This design was run with a modified .lib file in place of the original IHP SG13G2 PDK's. Gate delays, capacitances and power were changed (see the excerpt below), so these are not the results of the original IHP SG13G2. The PDK's .lef, .gds and wire RC files are unchanged.

File: config.mk
export PLATFORM = ihp-sg13g2
export DESIGN_NAME = data_mem_seq
export DESIGN_NICKNAME = d
export VERILOG_FILES = /design/src/rtl/data_mem_seq.sv
export SDC_FILE = /design/constraint.sdc
export NUM_CORES = 2
export LEC_CHECK = 0
export ABC_AREA = 1
export BUFFER_PORTS_ARGS = -buffer_cell sg13g2_buf_1
export CORE_ASPECT_RATIO = 1.5
export CORE_MARGIN = 22
export CORE_UTILIZATION = 52
export CTS_BUF_LIST = sg13g2_buf_2 sg13g2_buf_4 sg13g2_buf_8
export DETAILED_ROUTE_END_ITERATION = 16
export GPL_ROUTABILITY_DRIVEN = 0
export LIB_FILES = /design/modified/sg13g2_stdcell_typ_1p20V_25C.lib
export PLACE_DENSITY = 0.7
export SLEW_MARGIN = 25
export SYNTH_ARGS = -nofsm -noshare
export SYNTH_HDL_FRONTEND = slang
export SYNTH_SLANG_ARGS = --single-unit
File: constraint.sdc
create_clock -name CLK -period 3.23 [get_ports CLK]
set_clock_uncertainty 0.05 [all_clocks]
set_input_delay 0.646 -clock CLK [delete_from_list [all_inputs] [get_ports CLK]]
set_output_delay 0.646 -clock CLK [all_outputs]
set_load 0.01 [all_outputs]
File: src/rtl/data_mem_seq.sv
// Parametrised single-port data memory with registered read port,
// write-first forwarding and a hardware clear sequencer.
module data_mem_seq #(
  parameter int DW = 8,
  parameter int AW = 8,
  parameter logic [DW-1:0] CLEAR_VAL = '0
) (
  input  logic          CLK,
  input  logic          reset,
  input  logic [AW-1:0] DataAddress,
  input  logic          ReadMem,
  input  logic          WriteMem,
  input  logic [DW-1:0] DataIn,
  input  logic          ClearReq,
  output logic [DW-1:0] DataOut,
  output logic          ReadValid,
  output logic          Busy,
  output logic          Collision
);

  localparam int DEPTH = 2 ** AW;

  typedef enum logic {
    CLEAR,
    IDLE
  } state_t;

  state_t        state;
  state_t        state_nxt;
  logic [AW-1:0] ptr;
  logic [AW-1:0] ptr_nxt;
  logic [DW-1:0] core [DEPTH];

  logic clr_we;
  logic acc_rd;
  logic acc_wr;
  logic clr_acc;
  logic last;

  assign Busy = (state == CLEAR);
  assign last = (ptr == {AW{1'b1}});

  always_comb begin
    state_nxt = state;
    ptr_nxt   = ptr;
    clr_we    = 1'b0;
    acc_rd    = 1'b0;
    acc_wr    = 1'b0;
    clr_acc   = 1'b0;
    unique case (state)
      CLEAR: begin
        clr_we  = 1'b1;
        ptr_nxt = ptr + AW'(1);
        if (last) state_nxt = IDLE;
      end
      IDLE: begin
        acc_rd  = ReadMem;
        clr_acc = ClearReq;
        // a clear request wins over a same-cycle write
        acc_wr  = WriteMem & ~ClearReq;
        if (ClearReq) begin
          state_nxt = CLEAR;
          ptr_nxt   = '0;
        end
      end
      default: state_nxt = CLEAR;
    endcase
  end

  always_ff @(posedge CLK) begin
    if (!reset) begin
      state <= CLEAR;
      ptr   <= '0;
    end else begin
      state <= state_nxt;
      ptr   <= ptr_nxt;
    end
  end

  always_ff @(posedge CLK) begin
    if (!reset) begin
      DataOut   <= '0;
      ReadValid <= 1'b0;
      Collision <= 1'b0;
    end else begin
      ReadValid <= acc_rd;
      if (acc_rd) begin
        DataOut <= acc_wr ? DataIn : core[DataAddress];
      end
      if (clr_acc) begin
        Collision <= 1'b0;
      end else if (Busy && (ReadMem || WriteMem)) begin
        Collision <= 1'b1;
      end
    end
  end

  always_ff @(posedge CLK) begin
    if (reset) begin
      if (clr_we) begin
        core[ptr] <= CLEAR_VAL;
      end else if (acc_wr) begin
        core[DataAddress] <= DataIn;
      end
    end
  end

endmodule

File: ihp-sg13g2_excerpts/config.mk
# Some lines of ihp-sg13g2/config.mk
# The design's config.mk overrides what is set with ?=.
export DONT_USE_CELLS += \
sg13g2_lgcp_1 \
sg13g2_sighold \
sg13g2_slgcp_1 \
sg13g2_dfrbp_2
export IO_PLACER_V ?= Metal2
export IO_PLACER_H ?= Metal3
export CORE_MARGIN ?= 17.5
export PLACE_DENSITY ?= 0.65
export MIN_ROUTING_LAYER    ?= Metal2
export MAX_ROUTING_LAYER    ?= Metal5
File: ihp-sg13g2_excerpts/tech.lef
# Some lines of ihp-sg13g2/lef/sg13g2_tech.lef
LAYER Metal2
  TYPE ROUTING ;
  DIRECTION VERTICAL ;
  PITCH 0.48 ;
  WIDTH 0.20 ;
END Metal2
LAYER Metal3
  TYPE ROUTING ;
  DIRECTION HORIZONTAL ;
  PITCH 0.42 ;
  WIDTH 0.20 ;
END Metal3
LAYER Metal4
  TYPE ROUTING ;
  DIRECTION VERTICAL ;
  PITCH 0.48 ;
  WIDTH 0.20 ;
END Metal4
LAYER Metal5
  TYPE ROUTING ;
  DIRECTION HORIZONTAL ;
  PITCH 0.42 ;
  WIDTH 0.20 ;
END Metal5
# Some lines of ihp-sg13g2/lef/sg13g2_stdcell.lef
SITE CoreSite
  CLASS CORE ;
  SIZE 0.48 BY 3.78 ;
END CoreSite
File: ihp-sg13g2_excerpts/setRC.tcl
# Some lines of ihp-sg13g2/setRC.tcl
# Resistance in kohm and capacitance in pF, per um of wire. Final timing uses extracted values instead.
set_layer_rc -layer Metal2 -resistance 2.53519E-03 -capacitance 1.69121E-04
set_layer_rc -layer Metal3 -resistance 1.54329E-03 -capacitance 1.82832E-04
set_layer_rc -layer Metal4 -resistance 6.31424E-04 -capacitance 1.66454E-04
set_layer_rc -layer Metal5 -resistance 6.84051E-04 -capacitance 8.57431E-05
set_wire_rc -signal -resistance 2.07259E-03 -capacitance 1.73072E-04
set_wire_rc -clock -resistance 2.48603E-03 -capacitance 1.44812E-04
File: ihp-sg13g2_excerpts/modified/cells.lib
/* modified .lib (not the original values) */
/* An excerpt, not the whole library; the values are the modified ones that the flow read. It holds,
   for a selection of cell families, the type with the most total area after synthesis. It also
   covers part of the worst setup path after layout. Some of that path's arcs have their delay
   table, with only the index points near the path's slews and loads. Further tables are examples,
   with their first few index points only. Everything else is left out. */
/* /design/modified/sg13g2_stdcell_typ_1p20V_25C.lib (modified) */
library (sg13g2_stdcell_typ_1p20V_25C) {
  delay_model : table_lookup;
  capacitive_load_unit (1,pf);
  leakage_power_unit : "1pW";
  time_unit : "1ns";
  voltage_unit : "1V";
  nom_voltage : 1.2;
  power_lut_template (POWER_7x7ds1) {
    variable_1 : input_transition_time;
    variable_2 : total_output_net_capacitance;
  }
  lu_table_template (TIMING_DELAY_7x7ds1) {
    variable_1 : input_net_transition;
    variable_2 : total_output_net_capacitance;
  }
  power_lut_template (passive_POWER_7x1ds1) {
    variable_1 : input_transition_time;
  }
  cell (sg13g2_a21oi_1) {
    area : 9.072;
    cell_leakage_power : 144.241;
    pin (Y) {
      direction : "output";
      function : "!((A1*A2)+B1)";
      max_capacitance : 0.3;
      timing () {
        related_pin : "A1";
        timing_sense : negative_unate;
        timing_type : combinational;
        cell_rise (TIMING_DELAY_7x7ds1) {
          index_1 ("0.0186, 0.0966, 0.174");
          index_2 ("0.001, 0.0234");
          values ( \
            "0.0469102, 0.178703", \
            "0.0726478, 0.211162", \
            "0.0867366, 0.238452" \
          );
        }
      }
    }
    pin (A1) {
      direction : "input";
      capacitance : 0.00328517;
    }
    pin (A2) {
      direction : "input";
      capacitance : 0.00332394;
    }
    pin (B1) {
      direction : "input";
      capacitance : 0.00313734;
    }
  }
  cell (sg13g2_and4_1) {
    area : 14.5152;
    cell_leakage_power : 153.428;
    pin (X) {
      direction : "output";
      function : "(A*B*C*D)";
      max_capacitance : 0.3;
      timing () {
        related_pin : "A";
        timing_sense : positive_unate;
        timing_type : combinational;
        cell_rise (TIMING_DELAY_7x7ds1) {
          index_1 ("0.0186, 0.0966");
          index_2 ("0.001, 0.0234, 0.039");
          values ( \
            "0.0910264, 0.15732, 0.193774", \
            "0.115088, 0.18193, 0.21832" \
          );
        }
      }
    }
    pin (A) {
      direction : "input";
      capacitance : 0.00270154;
    }
    pin (B) {
      direction : "input";
      capacitance : 0.0028452;
    }
    pin (C) {
      direction : "input";
      capacitance : 0.00283996;
    }
    pin (D) {
      direction : "input";
      capacitance : 0.00284903;
    }
  }
  cell (sg13g2_buf_16) {
    area : 45.36;
    cell_leakage_power : 1316.12;
    pin (X) {
      direction : "output";
      function : "A";
      max_capacitance : 4.8;
    }
    pin (A) {
      direction : "input";
      capacitance : 0.0225059;
    }
  }
  cell (sg13g2_buf_4) {
    area : 14.5152;
    pin (X) {
      direction : "output";
      function : "A";
      max_capacitance : 1.2;
      timing () {
        related_pin : "A";
        timing_sense : positive_unate;
        timing_type : combinational;
        cell_fall (TIMING_DELAY_7x7ds1) {
          index_1 ("0.0186, 0.0966, 0.174");
          index_2 ("0.001, 0.0936, 0.156");
          values ( \
            "0.0718113, 0.145643, 0.186368", \
            "0.114822, 0.189813, 0.230719", \
            "0.143204, 0.220594, 0.261463" \
          );
        }
      }
    }
    pin (A) {
      direction : "input";
      capacitance : 0.00488684;
    }
  }
  cell (sg13g2_dfrbpq_1) {
    area : 48.9888;
    cell_leakage_power : 479.885;
    pin (Q) {
      direction : "output";
      function : "IQ";
      max_capacitance : 0.3;
      timing () {
        related_pin : "CLK";
        timing_sense : non_unate;
        timing_type : rising_edge;
        cell_rise (TIMING_DELAY_7x7ds1) {
          index_1 ("0.0186, 0.0966");
          index_2 ("0.039, 0.0648, 0.108");
          values ( \
            "0.262223, 0.333375, 0.451721", \
            "0.300103, 0.3709, 0.489324" \
          );
        }
      }
    }
    pin (CLK) {
      direction : "input";
      capacitance : 0.0026035;
      internal_power () {
        rise_power (passive_POWER_7x1ds1) {
          index_1 ("0.0186, 0.0966");
          values ( \
            "0.0150236, 0.0144983" \
          );
        }
      }
    }
    pin (D) {
      direction : "input";
      capacitance : 0.00133444;
    }
    pin (RESET_B) {
      direction : "input";
      capacitance : 0.00478146;
    }
    ff (IQ,IQN) {
      clear : "RESET_B'";
      clocked_on : "CLK";
      next_state : "D";
    }
  }
  cell (sg13g2_inv_1) {
    area : 5.4432;
    cell_leakage_power : 56.7029;
    pin (Y) {
      direction : "output";
      function : "!(A)";
      max_capacitance : 0.3;
    }
    pin (A) {
      direction : "input";
      capacitance : 0.0029248;
    }
  }
  cell (sg13g2_inv_4) {
    area : 10.8864;
    pin (Y) {
      direction : "output";
      function : "!(A)";
      max_capacitance : 1.2;
      timing () {
        related_pin : "A";
        timing_sense : negative_unate;
        timing_type : combinational;
        cell_fall (TIMING_DELAY_7x7ds1) {
          index_1 ("0.0186, 0.0966");
          index_2 ("0.001, 0.0936, 0.156");
          values ( \
            "0.0174031, 0.0771623, 0.114429", \
            "0.0342189, 0.125914, 0.166456" \
          );
        }
      }
    }
    pin (A) {
      direction : "input";
      capacitance : 0.0114455;
    }
  }
  cell (sg13g2_nand2_1) {
    area : 7.2576;
    cell_leakage_power : 91.8075;
    pin (Y) {
      direction : "output";
      function : "!(A*B)";
      max_capacitance : 0.3;
      timing () {
        related_pin : "A";
        timing_sense : negative_unate;
        timing_type : combinational;
        cell_fall (TIMING_DELAY_7x7ds1) {
          index_1 ("0.174, 0.3294");
          index_2 ("0.0648, 0.108, 0.18");
          values ( \
            "0.294379, 0.431972, 0.661003", \
            "0.355283, 0.496529, 0.725725" \
          );
        }
      }
      internal_power () {
        related_pin : "B";
        rise_power (POWER_7x7ds1) {
          index_1 ("0.0186, 0.0966, 0.174");
          index_2 ("0.001, 0.0234, 0.039");
          values ( \
            "0.0030115, 0.00323927, 0.00320117", \
            "0.00277598, 0.00302911, 0.00303713", \
            "0.00295559, 0.00293391, 0.0029912" \
          );
        }
      }
    }
    pin (A) {
      direction : "input";
      capacitance : 0.0032611;
    }
    pin (B) {
      direction : "input";
      capacitance : 0.00336528;
    }
  }
  cell (sg13g2_nor2_2) {
    area : 10.8864;
    cell_leakage_power : 195.716;
    pin (Y) {
      direction : "output";
      function : "!(A+B)";
      max_capacitance : 0.3;
      timing () {
        related_pin : "B";
        timing_sense : negative_unate;
        timing_type : combinational;
        cell_rise (TIMING_DELAY_7x7ds1) {
          index_1 ("0.0186, 0.0966, 0.174");
          index_2 ("0.001, 0.0234, 0.039, 0.0648");
          values ( \
            "0.0301291, 0.0963377, 0.140626, 0.213168", \
            "0.0500374, 0.129245, 0.174527, 0.247578", \
            "0.0602816, 0.156765, 0.206052, 0.281115" \
          );
        }
      }
    }
    pin (A) {
      direction : "input";
      capacitance : 0.00620955;
    }
    pin (B) {
      direction : "input";
      capacitance : 0.00599662;
    }
  }
  cell (sg13g2_o21ai_1) {
    area : 9.072;
    cell_leakage_power : 184.894;
    pin (Y) {
      direction : "output";
      function : "!((A1+A2)*B1)";
      max_capacitance : 0.3;
      timing () {
        related_pin : "A1";
        timing_sense : negative_unate;
        timing_type : combinational;
        cell_rise (TIMING_DELAY_7x7ds1) {
          index_1 ("0.0966, 0.174, 0.3294");
          index_2 ("0.001, 0.0234, 0.039");
          values ( \
            "0.0638834, 0.171541, 0.24366", \
            "0.0763023, 0.190123, 0.262505", \
            "0.0939206, 0.224129, 0.299551" \
          );
        }
      }
      internal_power () {
        related_pin : "B1";
        rise_power (POWER_7x7ds1) {
          index_1 ("0.0186, 0.0966, 0.174");
          index_2 ("0.001, 0.0234");
          values ( \
            "0.00307253, 0.00400427", \
            "0.00279428, 0.00357606", \
            "0.00306329, 0.00331361" \
          );
        }
      }
    }
    pin (A1) {
      direction : "input";
      capacitance : 0.00448416;
    }
    pin (A2) {
      direction : "input";
      capacitance : 0.004443;
    }
    pin (B1) {
      direction : "input";
      capacitance : 0.00426881;
    }
  }
  cell (sg13g2_tiehi) {
    area : 7.2576;
    cell_leakage_power : 93.4864;
    pin (L_HI) {
      direction : "output";
      function : "1";
    }
  }
  cell (sg13g2_xor2_1) {
    area : 14.5152;
    cell_leakage_power : 262.44;
    pin (X) {
      direction : "output";
      function : "(A^B)";
      max_capacitance : 0.3;
      timing () {
        related_pin : "A";
        timing_sense : non_unate;
        timing_type : combinational;
        cell_rise (TIMING_DELAY_7x7ds1) {
          index_1 ("0.0186, 0.0966, 0.174");
          index_2 ("0.001, 0.0234");
          values ( \
            "0.0375848, 0.122027", \
            "0.0558973, 0.143211", \
            "0.067104, 0.161043" \
          );
        }
      }
    }
    pin (A) {
      direction : "input";
      capacitance : 0.00528565;
    }
    pin (B) {
      direction : "input";
      capacitance : 0.00472476;
    }
  }
}
Results with the modified .lib:
# Yosys cells after proc, flatten, opt, wreduce, memory -nomap -nowiden
# Memories as Yosys holds them, arrays and structs flattened. A register that Yosys moved wholly into a read port is not among the register bits.
# Cells that the tools add are included.
[word_totals]
reg_bits = 11
ramBits = 2048
in_bits = 21
out_inout_bits = 11
wordCells = 35
n_memories = 1
[mem_list]
columns = ["memory", "words", "width", "rd", "rd_ports_with_merged_regs", "wr", "line", "source"]
rows = [
  ["core", 256, 8, 1, 1, 1, "32", "logic [DW-1:0] core [DEPTH];"],
]
[classes]
addsub = 1
eq_ne = 2
muxes = 18
n_bitwise = 4
reduce_logical = 5
[op_table]
columns = ["cell", "n"]
rows = [
  ["$mux 8", 3],
  ["$pmux 8 s2", 1],
  ["$mux 1", 13],
  ["$add 8x1->8 const B", 1],
  ["$eq 8x8->1 const B", 1],
  ["$reduce_or 8->1", 1],
  ["$not 1->1", 3],
  ["$ne 2x2->1 const B", 1],
  ["$pmux 1 s2", 1],
  ["$reduce_or 2->1", 1],
  ["$and 1x1->1", 1],
  ["$logic_and 1x1->1", 1],
  ["$logic_not 1->1", 1],
  ["$logic_or 1x1->1", 1],
]

# Longest topological paths before layout
[logic_depth]
word_depth = 9
depth_mapped = 20

# Worst setup path after synthesis
# No wires, ideal clock.
[synth_timing]
path_kind = "input port to flip-flop"
start = "in reset"
end = "mem core[212][5]"
t_arrival_ns = 1.904
required_ns = 3.058
slack_ns = 1.154
stages = 16
n_path_buf = 7
path_cell_list = "buf_2 -> nand2_1 -> nor2_2 -> buf_8 -> buf_16 -> nand2_2 -> o21ai_1 -> nand2_2 -> nor2_2 -> buf_8 -> buf_16 -> nand2_2 -> buf_8 -> buf_16 -> nand2_1 -> o21ai_1"
[synth_via]
elab_chain_len = 4
[synth_lines]
columns = ["element", "line", "source"]
rows = [
  ["start: declaration", "9", "input logic reset,"],
  ["$mux 1", "99", "if (reset) begin"],
  ["$mux 1 (implied by the code)", "103", "core[DataAddress] <= DataIn;"],
  ["$reduce_or 8->1 (no source line)", "n/a", ""],
  ["$mux 8 (no source line) / $mux 1 (equally long branches)", "n/a", ""],
  ["end: declaration", "32", ""],
]
# Several ways; a longest one is shown, not always the timed one.

# Worst setup path in the final report
[layout_timing]
start = "reg state"
end = "mem core[155][6]"
[layout_via]
elab_chain_len = 7
[layout_lines]
columns = ["element", "line", "source"]
rows = [
  ["start: declaration", "28", "state_t state;"],
  ["start signal: assignment", "75", "state <= state_nxt;"],
  ["$mux 1", "50", "unique case (state)"],
  ["$mux 1", "102", "end else if (acc_wr) begin"],
  ["$mux 1", "100", "if (clr_we) begin"],
  ["$mux 1", "99", ""],
  ["$mux 1 (implied by the code)", "103", ""],
  ["$reduce_or 8->1 (no source line)", "n/a", ""],
  ["$mux 8 (no source line) / $mux 1 (equally long branches)", "n/a", ""],
]
# Several ways; a longest one is shown, not always the timed one.

# The excerpt's cells in the synthesized netlist
[synth_cells_by_type]
columns = ["cell", "n", "area_um2"]
rows = [
  ["dfrbpq_1", 2067, 101259.8],
  ["nand2_1", 4086, 29654.6],
  ["o21ai_1", 2154, 19541.1],
  ["buf_16", 195, 8845.2],
  ["buf_4", 120, 1741.8],
  ["inv_1", 104, 566.1],
  ["nor2_2", 35, 381.0],
  ["a21oi_1", 8, 72.6],
  ["inv_4", 5, 54.4],
  ["and4_1", 1, 14.5],
  ["xor2_1", 1, 14.5],
  ["tiehi", 1, 7.3],
  ["types not in the excerpt (15)", 3408, 35917.9],
  ["all cells", 12185, 198070.8],
]

# Cell delays on the worst setup path of the routed design
# With extracted wires. A load is pins plus wire; the timer also models wire resistance, so a delay can differ from the table's value at that load.
[layout_launch]
path_kind = "flip-flop to flip-flop"
launch_clk_at_ns = 0.6195
[layout_path_arcs]
columns = ["cell", "arc", "edges", "wire_delay_in_ns", "input_transition_ns", "load_pF", "arc_delay_ns"]
rows = [
  ["dfrbpq_1", "CLK -> Q", "rise -> rise", 0.0000, 0.0389, 0.0731, 0.3653],
  ["inv_16", "A -> Y", "rise -> fall", 0.0010, 0.2961, 0.0468, 0.0730],
  ["nor2_2", "B -> Y", "fall -> rise", 0.0004, 0.0560, 0.0169, 0.0909],
  ["inv_4", "A -> Y", "rise -> fall", 0.0002, 0.0948, 0.0156, 0.0481],
  ["nor2_2", "B -> Y", "fall -> rise", 0.0001, 0.0318, 0.0390, 0.1460],
  ["buf_1", "A -> X", "rise -> rise", 0.0003, 0.1690, 0.0626, 0.3178],
  ["nand2_1", "A -> Y", "rise -> fall", 0.0050, 0.2983, 0.1254, 0.5343],
  ["buf_8", "A -> X", "fall -> fall", 0.0076, 0.5554, 0.1041, 0.2753],
  ["buf_4", "A -> X", "fall -> fall", 0.0026, 0.0817, 0.0135, 0.1166],
  ["buf_1", "A -> X", "fall -> fall", 0.0003, 0.0311, 0.0795, 0.2705],
  ["buf_1", "A -> X", "fall -> fall", 0.0056, 0.2868, 0.0556, 0.2963],
  ["o21ai_1", "A1 -> Y", "fall -> rise", 0.0007, 0.2040, 0.0047, 0.0990],
]
[layout_path_end]
t_arrival_ns = 3.2766
required_ns = 3.6482
slack_ns = 0.3716

Results with the modified .lib:
==> summary.md <==
| Metric | Value |
|---|---|
| Status | `completed` |
| Max-fanout violation count | `0` |
| Initial Utilization | `0.523` |
| CP endpoint kind | `flop` |
| Worst r2r src | `state` |
| Row count | `199` |
| Top cell type's share of synthesized area | `0.511` |
| Synth top area cells | `dfrbpq_1 51%, nand2_1 15%, o21ai_1 9.9%` |
| Worst hold path type | `flop to flop` |
| Fmax | `about 0.35 GHz` |
| Clock transition at the registers of the reported paths | `approximately 40 ps` |
| Initial antenna violation count | `2` |
| DR vias | `roughly 90000` |
| Slew Limit Fails | `0` |
| Largest net degree at the start of global routing | `9` |
| Maximum level of the CTS H-tree | `6` |
| Clock period minus worst slack | `about 2900 ps` |
| Final Hold Fails | `0` |
| P per Cell Area | `~300 mW/mm²` |
| Register area share after synthesis | `0.511` |
| Layout area overhead | `7.61%` |
| Vias in the first global route | `just under 90000` |
| Gate count of the mapped netlist | `roughly 12000` |
| WL Metal2 | `around 230 mm` |
| Lkg Pwr | `~17000 nW` |
| Max capacitance violation total | `0` |
| TritonCTS Sinks | `between 2000 and 2500` |
| Cts hold-fix bufs | `0` |
| Max_slew headroom | `0.779` |
| Gr usage total | `0.126` |
| Final nets | `15152` |
| Hold path start | `core[31][4]` |
| Final wirelength | `roughly 440 mm` |
| Post-Place Cells | `14797` |
| CP startpoint | `state` |
| Routed Antenna Nets | `0` |
| Clock buffer depth | `4` |
| Unrepaired setup endpoints after global routing | `false` |
| Total gr overflow | `0` |
| Final period utilization | `0.885` |
| Initial DRC Count | `between 6000 and 7000` |
| DR pass1 iterations | `5` |
| Yosys reg bits | `between 2000 and 2500` |
| Post-synth top area cell | `dfrbpq_1` |
| Worst path required time | `3650 ps` |
| Worst VDD drop | `approximately 18 mV` |
| Synthesized area per cell | `16.3 µm²` |
| Distinct cells, synth | `27` |
| CTS tree | `built` |
| # Taps | `0` |
| CTS buffer count | `between 300 and 400` |
| Total power draw | `roughly 65 mW` |
| DR WL Metal4 | `33.6 mm` |
| Cell area after synthesis | `between 0.15 and 0.2 mm²` |
| Crit Path Category | `flop to flop` |
| Post-cts resize count | `0` |
| Post CTS Setup Buffer Count | `0` |
| # DRC | `0` |
| Root Buffer | `buf_8` |
| Core box area | `0.379 mm²` |
| Ports | `32` |
| Slew @ Worst Pin | `555 ps` |
| Critical path arrival | `approximately 3300 ps` |
| Die area | `roughly 0.44 mm²` |
| First-pass GRT wire length | `around 660 mm` |
| Share of cells above drive strength 1 | `0.0661` |
| Routed len/inst | `between 20 and 30 µm` |
| Final setup fails | `0` |
| CP Max Fanout | `8` |
| Metal3 wire len | `180 mm` |
| YS warnings | `1` |
| Detailed placement HPWL | `~340 mm` |
| Port bufs | `31` |
| Chip Width | `roughly 550 µm` |
| Chip height | `about 800 µm` |
| Startpoint Class | `flop` |
| Final Non-Filler Cells | `between 15000 and 20000` |
| Vias per cell | `6.08` |
| Dominant synthesized flop cell | `dfrbpq_1` |
| Clock insertion delay at the later pin of the skew report | `between 600 and 700 ps` |
[cells in the final DEF (no fill, tap or decap)]
cell       synthesis  layout
nor2_2            35      35
nand2_1         4086    4086
xor2_1             1       1
antennanp          0       2
buf_4            120      85
buf_8            352     434
buf_2            343     194
and3_1             1       1
nor2b_1            2       2
tiehi              1    2067
inv_2              7       7
dfrbpq_1        2067    2067
buf_1            292    1484
nand2_2          231     231
a21oi_2            4       4
a221oi_1           4       4
a21oi_1            8       8
nand3_1         1863    1863
nand4_1            1       1
inv_16             1       1
nor2_1            33      33
and4_1             1       1
nor3_1             4       4
inv_1            104     104
nand2b_1         270     270
o21ai_1         2154    2154
inv_4              5       6
buf_16           195       4
[worst max-delay path, stage by stage (launching register included)]
cell and delay, ps:
dfrbpq_1 370, inv_16 70, nor2_2 90, inv_4 50
nor2_2 150, buf_1 320, nand2_1 530, buf_8 280
buf_4 120, buf_1 270, buf_1 300, o21ai_1 100
[metrics by stage]
| step | utilization | area (µm²) | TNS [ps] | setup slack, ps | hold slack (ps) |
|---|---|---|---|---|---|
| after floorplan | - | 213000 | 0 | 1150 | 195 |
| final | 0.563 | 213000 | 0 | 372 | 215 |
| after global placement | 0.541 | 205000 | 0 | 113 | 203 |
| after global routing | 0.563 | 213000 | 0 | 223 | 148 |
| after CTS | 0.563 | 213000 | 0 | 373 | 175 |
| after detailed placement | 0.541 | 205000 | -185 | -26.1 | 206 |
[power breakdown]
part / internal (mW) / switching (mW)
clock network: 8.83 / 6.97
registers: 47.0 / 0.00378
logic: 0.710 / 1.56
[worst paths after layout]
path | endpoint | slack (ps) | depth (start not counted)
max | core[155][6] | 370 | 11
min | core[31][4] | 220 | 2
max reg2reg | core[155][6] | 370 | 11
min reg2reg | core[31][4] | 220 | 2
[kinds of logic (layout without fill, tap and decap cells)]
family,count (synthesis),count (layout),share of synthesized area
DFF,2067,2067,0.511
AOI/OAI and AO/OA,2170,2170,0.0996
buffers and inverters,1419,2319,0.125
and+or+nand+nor,6527,6527,0.264
other,1,2069,0.0000366
xor gates and xnor gates,1,1,0.0000733
[cell type report]
| type | count | area [µm²] |
|---|---|---|
| repair buffers | 1848 | 15900 |
| fillers | 20876 | 166000 |
| tie cells | 2067 | 15000 |
| clock buffers | 353 | 8330 |
| clock inverters | 1 | 10.9 |
| diodes | 2 | 10.9 |
| multi-input cells | 8698 | 72000 |
| flip-flops and latches | 2067 | 101000 |
| inverters | 117 | 706 |
[synth_stat cells, drive strengths merged (2+ instances only)]
cell / n
nand2b: 270
a221oi: 4
a21oi: 12
nand3: 1863
nand2: 4317
nor2b: 2
o21ai: 2154
buf: 1302
inv: 117
nor3: 4
nor2: 68
dfrbpq: 2067
[per-layer routing]
metal	share of wire	global-route usage
Metal2	0.52	0.322
Metal5	0.00096	0
Metal3	0.41	0.184
Metal4	0.076	0.0103
[sequential cells by signal, summed over array words and instances, names as in the netlist]
register and cells:
ReadValid 1, core 2048, DataOut 8, state 1, Collision 1, ptr 8
(Power assumes the default switching activity.)
